$ cat config.mk
export PLATFORM = ihp-sg13g2
export DESIGN_NAME = mu_stream_downsize_flat
export DESIGN_NICKNAME = d
export VERILOG_FILES = /design/src/rtl/mu_stream_pkg.sv /design/src/rtl/mu_stream_downsize_if.sv /design/src/rtl/mu_stream_downsize.sv /design/src/flat_wrapper.sv
export SDC_FILE = /design/constraint.sdc
export NUM_CORES = 1
export LEC_CHECK = 0
export BUFFER_PORTS_ARGS = -buffer_cell sg13g2_buf_4
export CORE_ASPECT_RATIO = 2
export CORE_MARGIN = 20
export CORE_UTILIZATION = 58
export CTS_BUF_LIST = sg13g2_buf_2
export CTS_CLUSTER_DIAMETER = 100
export DETAILED_ROUTE_END_ITERATION = 10
export PLACE_DENSITY = 0.85
export SKIP_LAST_GASP = 1
export SYNTH_ARGS = -nofsm -noshare
export SYNTH_HDL_FRONTEND = slang
export SYNTH_SLANG_ARGS = --single-unit
export TNS_END_PERCENT = 20
$ cat constraint.sdc
create_clock -name clk -period 1 [get_ports clk]
set_input_delay 0.3 -clock clk [delete_from_list [all_inputs] [get_ports clk]]
set_output_delay 0.3 -clock clk [all_outputs]
set_load 0.03 [all_outputs]
$ cat src/rtl/mu_stream_pkg.sv
// Shared types and width helpers for the mu_stream width converters (downsize, later upsize).
package mu_stream_pkg;

    typedef enum logic {
        StEmpty = 1'b0,
        StHold  = 1'b1
    } ds_state_e;

    function automatic int unsigned stream_ratio(input int unsigned wide_w,
                                                 input int unsigned narrow_w);
        return (narrow_w == 0) ? 0 : wide_w / narrow_w;
    endfunction

    function automatic int unsigned stream_cnt_width(input int unsigned wide_w,
                                                     input int unsigned narrow_w);
        int unsigned r;
        r = stream_ratio(wide_w, narrow_w);
        return (r > 1) ? $clog2(r) : 1;
    endfunction

    // Legal only when the wide side splits into at least two whole narrow slices.
    function automatic bit stream_widths_legal(input int unsigned wide_w,
                                               input int unsigned narrow_w);
        return (narrow_w != 0) && ((wide_w % narrow_w) == 0) && ((wide_w / narrow_w) >= 2);
    endfunction

endpackage

$ cat src/rtl/mu_stream_downsize_if.sv
// Handshake bundle of mu_stream_downsize: wide word in, narrow slice out.
// master = surrounding logic driving the block, slave = the downsizer itself.
interface mu_stream_downsize_if #(
    parameter int unsigned IW = 64,
    parameter int unsigned OW = 16
);
    logic [IW-1:0] in_data;
    logic          in_valid;
    logic          in_ready;
    logic [OW-1:0] out_data;
    logic          out_valid;
    logic          out_ready;
    logic          out_last;
    logic          busy;

    modport master (
        output in_data, in_valid, out_ready,
        input  in_ready, out_data, out_valid, out_last, busy
    );

    modport slave (
        input  in_data, in_valid, out_ready,
        output in_ready, out_data, out_valid, out_last, busy
    );
endinterface

$ cat src/rtl/mu_stream_downsize.sv
// Serialises IW-bit words into IW/OW consecutive OW-bit slices, LSB-first, zero-bubble reload.
// Define MU_DOWNSIZE_MSB_FIRST_EN to emit slices MSB-first instead.
module mu_stream_downsize
    import mu_stream_pkg::*;
#(
    parameter int unsigned IW = 64,
    parameter int unsigned OW = 16
) (
    input  logic                clk,
    input  logic                rst_n,
    mu_stream_downsize_if.slave bus
);
    localparam int unsigned RATIO = stream_ratio(IW, OW);
    localparam int unsigned CW    = stream_cnt_width(IW, OW);
    localparam logic [CW-1:0] LAST_CNT = CW'(RATIO - 1);

    if (!stream_widths_legal(IW, OW)) begin : g_illegal_widths
        $error("mu_stream_downsize: IW must be a whole multiple of OW with IW/OW >= 2");
    end

    ds_state_e     state_q, state_d;
    logic [CW-1:0] cnt_q, cnt_d;
    logic [IW-1:0] sreg_q, sreg_d;
    logic          full, last, acc_in, acc_out;

    // in_ready reaches back through out_ready so a finishing word can be replaced same cycle.
    always_comb begin
        full          = (state_q == StHold);
        last          = full && (cnt_q == LAST_CNT);
        acc_out       = full && bus.out_ready;
        acc_in        = bus.in_valid && (!full || (bus.out_ready && last));
        bus.out_valid = full;
        bus.busy      = full;
        bus.out_last  = last;
        bus.in_ready  = !full || (bus.out_ready && last);
`ifdef MU_DOWNSIZE_MSB_FIRST_EN
        bus.out_data  = sreg_q[IW-1 -: OW];
`else
        bus.out_data  = sreg_q[OW-1:0];
`endif
    end

    always_comb begin
        state_d = state_q;
        cnt_d   = cnt_q;
        sreg_d  = sreg_q;
        unique case (state_q)
            StEmpty: begin
                if (acc_in) begin
                    sreg_d  = bus.in_data;
                    cnt_d   = '0;
                    state_d = StHold;
                end
            end
            StHold: begin
                if (acc_out) begin
                    if (last) begin
                        cnt_d = '0;
                        if (acc_in) begin
                            sreg_d = bus.in_data;
                        end else begin
                            state_d = StEmpty;
                        end
                    end else begin
                        cnt_d = cnt_q + CW'(1);
`ifdef MU_DOWNSIZE_MSB_FIRST_EN
                        sreg_d = sreg_q << OW;
`else
                        sreg_d = sreg_q >> OW;
`endif
                    end
                end
            end
        endcase
    end

    always_ff @(posedge clk) begin
        if (!rst_n) begin
            state_q <= StEmpty;
            cnt_q   <= '0;
        end else begin
            state_q <= state_d;
            cnt_q   <= cnt_d;
        end
    end

    // Holding register needs no reset: it is only observed while state_q is StHold.
    always_ff @(posedge clk) begin
        sreg_q <= sreg_d;
    end
endmodule
$ cat src/flat_wrapper.sv
// flat-port wrapper written by rule: the top's interface ports become plain ports
module mu_stream_downsize_flat import mu_stream_pkg::*;
#(
    parameter int unsigned IW = 64,
    parameter int unsigned OW = 16
)
  (clk, rst_n, bus_in_data, bus_in_valid, bus_out_ready, bus_in_ready, bus_out_data, bus_out_valid, bus_out_last, bus_busy);
  mu_stream_downsize_if #(.IW(IW), .OW(OW)) bus_i ();
  input  logic clk;
  input  logic rst_n;
  input wire logic [$bits(bus_i.in_data)-1:0] bus_in_data;
  input wire logic [$bits(bus_i.in_valid)-1:0] bus_in_valid;
  input wire logic [$bits(bus_i.out_ready)-1:0] bus_out_ready;
  output wire logic [$bits(bus_i.in_ready)-1:0] bus_in_ready;
  output wire logic [$bits(bus_i.out_data)-1:0] bus_out_data;
  output wire logic [$bits(bus_i.out_valid)-1:0] bus_out_valid;
  output wire logic [$bits(bus_i.out_last)-1:0] bus_out_last;
  output wire logic [$bits(bus_i.busy)-1:0] bus_busy;
  assign bus_i.in_data = bus_in_data;
  assign bus_i.in_valid = bus_in_valid;
  assign bus_i.out_ready = bus_out_ready;
  assign bus_in_ready = bus_i.in_ready;
  assign bus_out_data = bus_i.out_data;
  assign bus_out_valid = bus_i.out_valid;
  assign bus_out_last = bus_i.out_last;
  assign bus_busy = bus_i.busy;
  mu_stream_downsize #(.IW(IW), .OW(OW)) u_core (.clk(clk), .rst_n(rst_n), .bus(bus_i));
endmodule
# After elaboration in Yosys (flattened, before gate mapping)
# Cells that the tools add are included.
classes:
  n_mux: 12
  bitwise: 1
  n_eq_ne: 3
  addsub: 1
  n_reduce_logical: 7
ops:
  columns: ["op", "count"]
  rows:
  - ["64-bit two-way mux", 3]
  - ["64-bit case mux with 2 select lines", 1]
  - ["2-bit two-way mux", 3]
  - ["1-bit logical AND", 4]
  - ["2-bit case mux with 2 select lines", 1]
  - ["1-bit two-way mux", 3]
  - ["2-bit by 1-bit adder with 2-bit output (second input constant)", 1]
  - ["2-bit equality test (second input constant)", 1]
  - ["2-bit by 1-bit != test with 1-bit output (second input constant)", 1]
  - ["2-bit != test (second input constant)", 1]
  - ["1-bit case mux with 2 select lines", 1]
  - ["2-bit AND reduction", 1]
  - ["1-bit logical NOT", 1]
  - ["1-bit logical OR", 1]
  - ["1-bit inverter", 1]
word_totals:
  word_cells: 27
  output_inout_bits: 20
  in_bits: 68
  reg_bits: 67

# Logic depth before layout (Yosys ltp)
# Gate-level depths: netlist (run 1).
depth:
  ltp_word: 9
  mapped_depth: 6
  ltp_nobuf: 3

# Worst setup path after synthesis (run 1)
# OpenSTA, ideal clock, no wires.
synth_path:
  path_kind: "flip-flop to output port"
  start: "register u_core.state_q (netlist: u_core.bus.busy)"
  end: "output bus_out_last"
  setup_slack_ns: -0.105
  t_arrival_ns: 0.805
  required_time_ns: 0.700
  path_buffers: 2
  path_stages_with_launch: 5
  cell_sequence: "dfrbpq_1 > buf_8 > inv_2 > buf_1 > nor2_1"
synth_via:
  elab_chain_len: 1
synth_rtl:
  columns: ["element", "line", "rtl"]
  rows:
  - ["start, declared", "mu_stream_downsize.sv:21", "ds_state_e state_q, state_d;"]
  - ["start signal, assigned", "mu_stream_downsize.sv:79", "state_q <= StEmpty;"]
  - ["start signal, assigned", "mu_stream_downsize.sv:82", "state_q <= state_d;"]
  - ["1-bit logical AND", "mu_stream_downsize.sv:29", "last = full && (cnt_q == LAST_CNT);"]
  - ["end, declared", "flat_wrapper.sv:17", "output wire logic [$bits(bus_i.out_last)-1:0] bus_out_last;"]
# No other way between the ends.

# Worst setup path after layout (run 1)
layout_path:
  start: "register u_core.cnt_q[0]"
  end: "output bus_in_ready"
layout_via:
  elab_chain_len: 4
layout_rtl:
  columns: ["element", "line", "rtl"]
  rows:
  - ["start, declared", "mu_stream_downsize.sv:22", "logic [CW-1:0] cnt_q, cnt_d;"]
  - ["start signal, assigned", "mu_stream_downsize.sv:83", "cnt_q <= cnt_d;"]
  - ["2-bit equality test", "mu_stream_downsize.sv:29", null]
  - ["1-bit logical AND", "mu_stream_downsize.sv:29", null]
  - ["1-bit logical AND", "mu_stream_downsize.sv:35", "bus.in_ready = !full || (bus.out_ready && last);"]
  - ["1-bit logical OR", "mu_stream_downsize.sv:35", null]
  - ["end, declared", "flat_wrapper.sv:14", "output wire logic [$bits(bus_i.in_ready)-1:0] bus_in_ready;"]
# No other way between the ends.

==> results.json, run 1 <==
{
  "status": "complete, but fails checks",
  "violations": "max-fanout violations, negative setup slack",
  "final_cell_area_um2": 10400,
  "antenna_found_initial": 0,
  "firstDrtPassIters": 5,
  "ir_drop_v": 0.00539,
  "rows": 42,
  "rsz0062_at_grt": "yes",
  "drt_iter0_drc": 396,
  "dieArea_um2": 24600,
  "drive_gt1_frac": 0.243,
  "viasPerCell": 6.20,
  "io_buffers": 87,
  "cts.sinks": 67,
  "root_buffer": "buf_2",
  "die_h_um": 203,
  "tightest_slew_ps": 292,
  "pwr-share-comb": 0.208,
  "power_density_nw_per_um2": 629,
  "end_kind": "primary output",
  "clkTransAtPathRegs_ps": 70,
  "max_stage_delay_ps": 220,
  "grt_max_degree": 17,
  "switching_power_mw": 1.47,
  "yosys.area.top_type": "dfrbpq_1",
  "reg2reg_depth": 6,
  "worst_slack_ps": -159,
  "h-tree-depth": 4,
  "cp_cell_sequence": "nand3_1 -> nand2_2 -> buf_8",
  "ys_seq_elements": 67,
  "grt.busiest_layer": "Metal2",
  "num_vias": 4566,
  "use_metal4": 0.0169,
  "crit_buf_inv": 1,
  "path_delay_family": "flip-flops",
  "grt_use_total": 0.104,
  "hold_depth": 3,
  "crit_slowest_cell": "dfrbpq_2",
  "insertion_delay_ps": 340,
  "use_metal3": 0.119,
  "synthTopCellsByArea": "dfrbpq_1 (43%), a21o_1 (11%), a221oi_1 (9.1%)",
  "reg2reg_to": "u_core.sreg_q[46]",
  "setup.worst_path.start_class": "register",
  "grt_pass1_wl_um": 28100,
  "placedInstanceArea_um2": 9860,
  "syn-cell-area_um2": 7700,
  "swShare": 0.225,
  "hp-class": "input pin to register",
  "setup_viol": 67,
  "final_util": 0.808,
  "design.core.area_um2": 12900,
  "die_x_um": 121,
  "antenna_cells": 0,
  "post_drt_wl_per_cell_um": 25.2,
  "dpl.hpwl_um": 14700,
  "leakagePower_nw": 241,
  "tns_ps": -4080,
  "ant_nets": 0,
  "tritoncts": "built",
  "crit_arrival_ps": 860,
  "seq_area_frac_synth": 0.426,
  "synth_cell_types": 23,
  "hold_violations": 0,
  "yosysTopAreaCellShare": 0.426,
  "gr-usage-metal2": 0.299,
  "holdBufCountCts": 0,
  "fin_hold_ws_ps": 113,
  "p_int_mw": 5.08,
  "drv_cap": 0,
  "holdCritStartpoint": "rst_n",
  "pwr-share-seq": 0.633,
  "synth_warnings": 1,
  "overflow": 0,
  "crit_type": "register to primary output",
  "drv_fanout": 1,
  "drc": 0,
  "start_util": 0.598,
  "finClkSkew_ps": 13.8,
  "fin_crit_ps": 1160,
  "max_slew_margin": 0.883,
  "avgSynthCellArea_um2": 15.4,
  "grt_pass1_vias": 4149,
  "n_tap_cell": 0,
  "fin_nets": 793,
  "synthCells": 501,
  "totalWireLength_um": 18500,
  "syn2layout_area_growth_pct": 35.2,
  "hold_end": "u_core.cnt_q[0]",
  "max_freq_mhz": 863,
  "fin_crit_sh": 1.16,
  "r2r-start": "u_core.bus.busy",
  "gp_congestion": 0.515,
  "cts_max_path_buffers": 2,
  "crit_path_max_fanout": 4,
  "boundaryPins": 88,
  "cts_inserted_buffers": 17,
  "required_ps": 700,
  "clkPwrFrac": 0.159,
  "drv_slew": 0,
  "r2r_slack_ps": -90
}
## worst max path at each step
stage | depth (start not counted) | slack (ps) | start | end
finish | 3 | -160 | u_core.cnt_q[0] | bus_in_ready
detailed placement | 6 | -110 | bus_in_valid | u_core.sreg_q[18]
floorplan | 5 | 40 | bus_out_ready | u_core.sreg_q[53]
global route | 3 | -260 | u_core.cnt_q[0] | bus_in_ready
CTS | 3 | -140 | u_core.bus.busy | bus_in_ready
global placement | 6 | -80 | bus_out_ready | u_core.sreg_q[3]
## power by group through the flow
| stage | Combinational, mW | Clock [mW] | Sequential, mW |
|---|---|---|---|
| detailed placement | 1.25 | 0 | 4.20 |
| global route | 1.48 | 1.18 | 4.16 |
| CTS | 1.28 | 1.06 | 4.15 |
| global placement | 1.21 | 0 | 4.19 |
| floorplan | 0.803 | 0 | 4.15 |
| finish | 1.36 | 1.04 | 4.15 |
## worst register-to-register path, delay by kind of cell, from the launching register on
family / cells / stage delay, ps
muxes: 1 / 220
DFF: 1 / 250
AOI/OAI and AO/OA: 2 / 160
buffers and inverters: 3 / 320
## placed cells by master (no fill, tap or decap), drive strengths merged
master	instances
buf	233
inv	80
tiehi	67
dfrbpq	67
a21o	64
o21ai	50
and2	49
a22oi	48
a221oi	48
a21oi	21
nand2	3
nand3	1
nand2b	1
nand3b	1
mux2	1
nor3	1
nor2	1
## registers in the layout, summed over array words and instances (netlist names)
| register | cells |
|---|---|
| u_core.bus.busy | 1 |
| u_core.cnt_q | 2 |
| u_core.sreg_q | 64 |
## per-layer routing
layer	wire, µm	vias up
Metal1	-	2208
Metal4	2180	2
Metal3	6160	324
Metal5	18	-
Metal2	10200	2032
## through the flow
stage / setup WS [ps] / instances / power, mW
2_1_floorplan: 37.1 / 567 / 4.95
3_3_place_gp: -82.1 / 696 / 5.40
3_5_place_dp: -107 / 696 / 5.46
4_1_cts: -142 / 734 / 6.49
5_1_grt: -264 / 736 / 6.82
6_report: -159 / 736 / 6.55
## synth_stat cells (all sizes together)
library cell and count:
nand2b 1, o21ai 50, nand3 1, tiehi 1, nand3b 1, dfrbpq 67
a22oi 48, nor3 1, mux2 1, a221oi 48, nor2 1, inv 67
nand2 3, buf 77, a21o 64, a21oi 21, and2 49
## cell type report
class	instances	area, µm²
Fill cell	521	2470
Clock inverter	13	70.8
Inverter	67	370
Multi-Input combinational cell	289	3230
Tie cell	67	486
Timing Repair Buffer	216	2820
Sequential cell	67	3290
Clock buffer	17	154
## repair_timing
action,in CTS,in global routing
endpoints found under the setup margin,39,86
resized for setup,8,24
endpoints found under the hold margin,0,0
pin swaps,4,6
setup buffers,8,3
## kinds of logic after synthesis
| family | synth area share |
|---|---|
| buffers and inverters | 0.155 |
| AO/OA/AOI/OAI | 0.348 |
| AND/OR/NAND/NOR | 0.0672 |
| multiplexers | 0.00236 |
| flip-flops | 0.426 |
| other | 0.000943 |
Note: power is estimated with default switching activity, not from simulation.
==> run 2: changes to the inputs <==
SETUP_SLACK_MARGIN = 0.2   (was unset)
==> run 2 against run 1 <==
Compared with the run above:
- the flow still finishes with violations (max-fanout violations, negative setup slack)
- critical path depth unchanged
- routed wire length is 1.9% higher
- global-route usage decreased by 0.32 points
- total power up 0.44%
- clock power is essentially flat
- non-clock buffer count down 8
- combinational power is essentially flat
- sequential cell count unchanged
- first-iteration DRC count is 4.8% higher
- clock skew rose by 7.5 ps
- core utilization about the same
- critical path type unchanged
- largest cell class unchanged
- highest routed layer unchanged
==> results.json, run 2 (same netlist as run 1, synthesis figures left out) <==
{
  "cts.sinks": 67,
  "insertion_delay_ps": 350,
  "max_slew_margin": 0.914,
  "largest_reg_flops": 64,
  "end_kind": "primary output",
  "die_x_um": 121,
  "drive_gt1_frac": 0.254,
  "io_buffers": 87,
  "dieArea_um2": 24600,
  "status": "complete, but fails checks",
  "final_common_cell": "buf_4",
  "max_freq_mhz": 849,
  "crit_arrival_ps": 880,
  "path_delay_family": "flip-flops",
  "crit_slowest_cell": "dfrbpq_2",
  "die_h_um": 203,
  "violations": "max-fanout violations, negative setup slack",
  "wl_metal4_um": 2380,
  "setup.worst_path.start_class": "register",
  "swShare": 0.225,
  "rsz0062_at_grt": "yes",
  "drt_iter0_drc": 415,
  "antenna_found_initial": 0,
  "dpl.hpwl_um": 14500,
  "pwr-share-seq": 0.632,
  "switching_power_mw": 1.48,
  "cp_cell_sequence": "nand3_1 -> nand2_2 -> buf_8",
  "firstDrtPassIters": 5,
  "gp_congestion": 0.515,
  "cts_max_path_buffers": 2,
  "overflow": 0,
  "leakagePower_nw": 248,
  "pwr-share-comb": 0.211,
  "final_util": 0.808,
  "clkPwrFrac": 0.157,
  "grt_max_degree": 17,
  "hold_violations": 0,
  "ant_nets": 0,
  "holdBufCountCts": 0,
  "drv_cap": 0,
  "design.core.area_um2": 12900,
  "metal2_length_um": 10100,
  "boundaryPins": 88,
  "worst_slack_ps": -178,
  "setup_viol": 69,
  "tritoncts": "built",
  "crit_path_max_fanout": 4,
  "crit_buf_inv": 1,
  "num_vias": 4565,
  "drc": 0,
  "fin_crit_sh": 1.18,
  "top_register": "u_core.sreg_q",
  "root_buffer": "buf_2",
  "fin_crit_ps": 1180,
  "hp-class": "input pin to register",
  "ir_drop_v": 0.00816,
  "antenna_cells": 0,
  "syn2layout_area_growth_pct": 35.2,
  "crit_type": "register to primary output",
  "tightest_slew_ps": 215,
  "grt_pass1_vias": 4085,
  "p_int_mw": 5.10,
  "cts_inserted_buffers": 17,
  "layout_common_cells": "buf_4 (103), inv_1 (79), tiehi (67)",
  "grt_use_total": 0.100,
  "nFillCells": 491,
  "grt_pass1_wl_um": 27100,
  "h-tree-depth": 4,
  "drv_fanout": 1,
  "totalWireLength_um": 18900,
  "n_tap_cell": 0,
  "fin_nets": 785,
  "start_util": 0.598,
  "max_stage_delay_ps": 230,
  "rows": 42,
  "power_mw": 6.58,
  "viasPerCell": 6.27,
  "required_ps": 700,
  "finClkSkew_ps": 21.4,
  "drv_slew": 0,
  "post_drt_wl_per_cell_um": 25.9,
  "clkTransAtPathRegs_ps": 60,
  "wl_metal3_um": 6310,
  "power_density_nw_per_um2": 632
}
[run 2: cell type report]
class                           count  area (µm²)  share of cell area
Multi-Input combinational cell    289        3240               0.312
Timing Repair Buffer              208        2800               0.269
Inverter                           67         370              0.0356
Clock inverter                     13        70.8             0.00680
Clock buffer                       17         154              0.0148
Tie cell                           67         486              0.0467
Sequential cell                    67        3290               0.316
[run 2: repair_timing]
item / CTS / global route
resized for setup: 23 / 32
setup buffers: 9 / 6
setup endpoints to repair: 86 / 86
cloned: 0 / 0
pin swaps: 3 / 7
[run 2: per-stage QoR]
stage               hold slack, ps  worst slack (ps)  setup TNS, ps  instances  cell area, µm²
floorplan                      313              45.8              0        567            8330
global route                  74.8              -271         -10580        728           10400
CTS                           99.3              -165          -1640        722           10100
detailed placement             329             -73.9          -2760        683            9670
finish                         125              -178          -7350        728           10400
global placement               326             -49.9          -1380        683            9670
[run 2: power by group through the flow]
stage | logic, mW | registers (mW) | clock network, mW
finish | 1.39 | 4.16 | 1.03
global route | 1.50 | 4.17 | 1.16
CTS | 1.27 | 4.15 | 1.03
detailed placement | 1.23 | 4.21 | 0
global placement | 1.19 | 4.20 | 0
floorplan | 0.843 | 4.15 | 0
[run 2: final timing paths]
check / cells past startpoint / start / slack [ps] / to
max: 3 / u_core.cnt_q[1] / -180 / bus_in_ready
min: 3 / rst_n / 120 / u_core.bus.busy
max reg2reg: 7 / u_core.bus.busy / -180 / u_core.sreg_q[17]
min reg2reg: 3 / u_core.sreg_q[2] / 350 / u_core.sreg_q[2]
[run 2: worst min-delay path: stages]
cell and delay (ps):
buf_4 60, inv_1 40, a21oi_1 30
[run 2: metal layers]
layer   global-route usage  part of all wire  vias up
Metal1                   -                 -     2200
Metal2               0.285              0.54     2040
Metal3               0.122              0.33      315
Metal4              0.0125              0.13       10
Metal5                   0            0.0022        -
==> run 3: changes to the inputs <==
CORE_UTILIZATION = 52   (was 58)
PLACE_DENSITY = 0.8   (was 0.85)
SLEW_MARGIN = 20   (was unset)
clock period = 0.97 ns   (was 1 ns; I/O delays follow)
==> run 3 against run 2 <==
Compared with the run above:
- the flow still finishes with violations (max-fanout violations, negative setup slack)
- non-clock buffer count rose by 9
- critical path depth rose by 1
- die area rose by 8.4%
- clock skew fell by 7.1 ps
==> results.json, run 3 (same netlist as run 1, synthesis figures left out) <==
{
  "grt_max_degree": 17,
  "firstDrtPassIters": 5,
  "fin_nets": 794,
  "violations": "max-fanout violations, negative setup slack",
  "fin_hold_ws_ps": 110,
  "cts.sinks": 67,
  "ir_drop_v": 0.00846,
  "cts_inserted_buffers": 17,
  "layout.cells.non_filler": 737,
  "design.core.area_um2": 14200,
  "ant_nets": 0,
  "clkTransAtPathRegs_ps": 70,
  "clkPwrFrac": 0.157,
  "root_buffer": "buf_2",
  "grt_use_total": 0.0931,
  "antenna_found_initial": 0,
  "viasPerCell": 6.06,
  "overflow": 0,
  "pwr-share-comb": 0.205,
  "worst_slack_ps": -233,
  "start_util": 0.542,
  "pwr-share-seq": 0.638,
  "required_ps": 680,
  "syn2layout_area_growth_pct": 34.8,
  "drv_fanout": 1,
  "largest_reg_flops": 64,
  "end_kind": "primary output",
  "totalWireLength_um": 18200,
  "p_int_mw": 5.23,
  "gp_congestion": 0.536,
  "max_slew_margin": 0.915,
  "final_common_cell": "buf_4",
  "insertion_delay_ps": 340,
  "setup_viol": 70,
  "drive_gt1_frac": 0.248,
  "status": "complete, but fails checks",
  "max_freq_mhz": 831,
  "dpl.hpwl_um": 14500,
  "crit_start": "u_core.cnt_q[1]",
  "n_tap_cell": 0,
  "crit_path_max_fanout": 4,
  "die_h_um": 212,
  "drv_slew": 0,
  "power_density_nw_per_um2": 646,
  "tightest_slew_ps": 214,
  "grt_pass1_wl_um": 27600,
  "r2r_slack_ps": -150,
  "placedInstanceArea_um2": 9920,
  "hold_violations": 0,
  "reg2reg_to": "u_core.sreg_q[18]",
  "rsz0062_at_grt": "yes",
  "crit_arrival_ps": 910,
  "crit_path_end": "bus_in_ready",
  "swShare": 0.221,
  "rows": 44,
  "tritoncts": "built",
  "io_buffers": 87,
  "switching_power_mw": 1.48,
  "fin_crit_ps": 1200,
  "r2r-start": "u_core.bus.busy",
  "finClkSkew_ps": 14.3,
  "dieArea_um2": 26700,
  "drt_iter0_drc": 448,
  "h-tree-depth": 4,
  "crit_type": "register to primary output",
  "post_drt_wl_per_cell_um": 24.7,
  "regArea_um2": 3290,
  "num_vias": 4463,
  "hp-class": "input pin to register",
  "grt_pass1_vias": 4176,
  "drc": 0,
  "cts_max_path_buffers": 2,
  "layout_common_cells": "buf_4 (103), inv_1 (79), tiehi (67)",
  "final_util": 0.730,
  "nFillCells": 679,
  "drv_cap": 0,
  "setup.worst_path.start_class": "register",
  "holdBufCountCts": 0,
  "die_x_um": 126,
  "boundaryPins": 88,
  "reg2reg_depth": 7,
  "top_register": "u_core.sreg_q",
  "fin_crit_sh": 1.24,
  "final_cell_area_um2": 10400,
  "multi_input_comb_area_um2": 3230,
  "leakagePower_nw": 314,
  "antenna_cells": 0,
  "power_mw": 6.71,
  "dp.cells": 693
}
[run 3: cell types whose count changed in the layout (fill, tap and decap cells not counted)]
cell / change
buf_2: -1
inv_2: +1
buf_16: -5
buf_1: +8
inv_4: -1
buf_8: +7
a21oi_2: -3
a21oi_1: +3
[run 3: power by group through the flow]
stage | Sequential, mW | Clock (mW) | Combinational, mW
after global placement | 4.32 | 0 | 1.29
after global routing | 4.30 | 1.21 | 1.50
final | 4.28 | 1.05 | 1.38
after CTS | 4.28 | 1.08 | 1.35
after detailed placement | 4.33 | 0 | 1.33
after floorplan | 4.28 | 0 | 0.872
[run 3: how the worst min path moves through the flow]
stage | start | endpoint | slack [ps] | cells past startpoint
final | rst_n | u_core.cnt_q[0] | 110 | 3
after global routing | rst_n | u_core.cnt_q[0] | 40 | 3
after global placement | u_core.sreg_q[28] | u_core.sreg_q[28] | 320 | 3
after CTS | rst_n | u_core.cnt_q[0] | 80 | 3
after detailed placement | u_core.sreg_q[25] | u_core.sreg_q[25] | 330 | 3
after floorplan | u_core.sreg_q[0] | u_core.sreg_q[0] | 310 | 3
[run 3: repair_timing]
| action | 4_1_cts | 5_1_grt |
|---|---|---|
| resized for setup | 16 | 14 |
| setup endpoints to repair | 86 | 87 |
| pin swaps | 2 | 2 |
| setup buffers | 7 | 7 |
[run 3: cell type report]
type,instances,share of cell area
flip-flops and latches,67,0.317
tie cells,67,0.0469
clock inverters,13,0.00682
multi-input cells,289,0.311
inverters,67,0.0353
repair buffers,217,0.268
clock buffers,17,0.0149
[run 3: through the flow]
stage | setup TNS [ps] | setup slack [ps]
2_1_floorplan | 0 | 22.0
3_3_place_gp | -3520 | -70.3
3_5_place_dp | -6700 | -247
4_1_cts | -5080 | -262
5_1_grt | -12380 | -346
6_report | -7780 | -233
[run 3: metal layers]
layer | wire (µm) | vias up | part of all wire | GRT usage
Metal4 | 1770 | 0 | 0.097 | 0.00785
Metal2 | 10000 | 1981 | 0.55 | 0.267
Metal3 | 6430 | 263 | 0.35 | 0.117
Metal1 | - | 2219 | - | -
Metal5 | 0 | - | 0 | 0
[run 3: critical path: stages, from the launching register on]
cell and delay [ps]:
dfrbpq_2 240, nand3_1 120, buf_2 110, nand2_2 40, buf_8 80
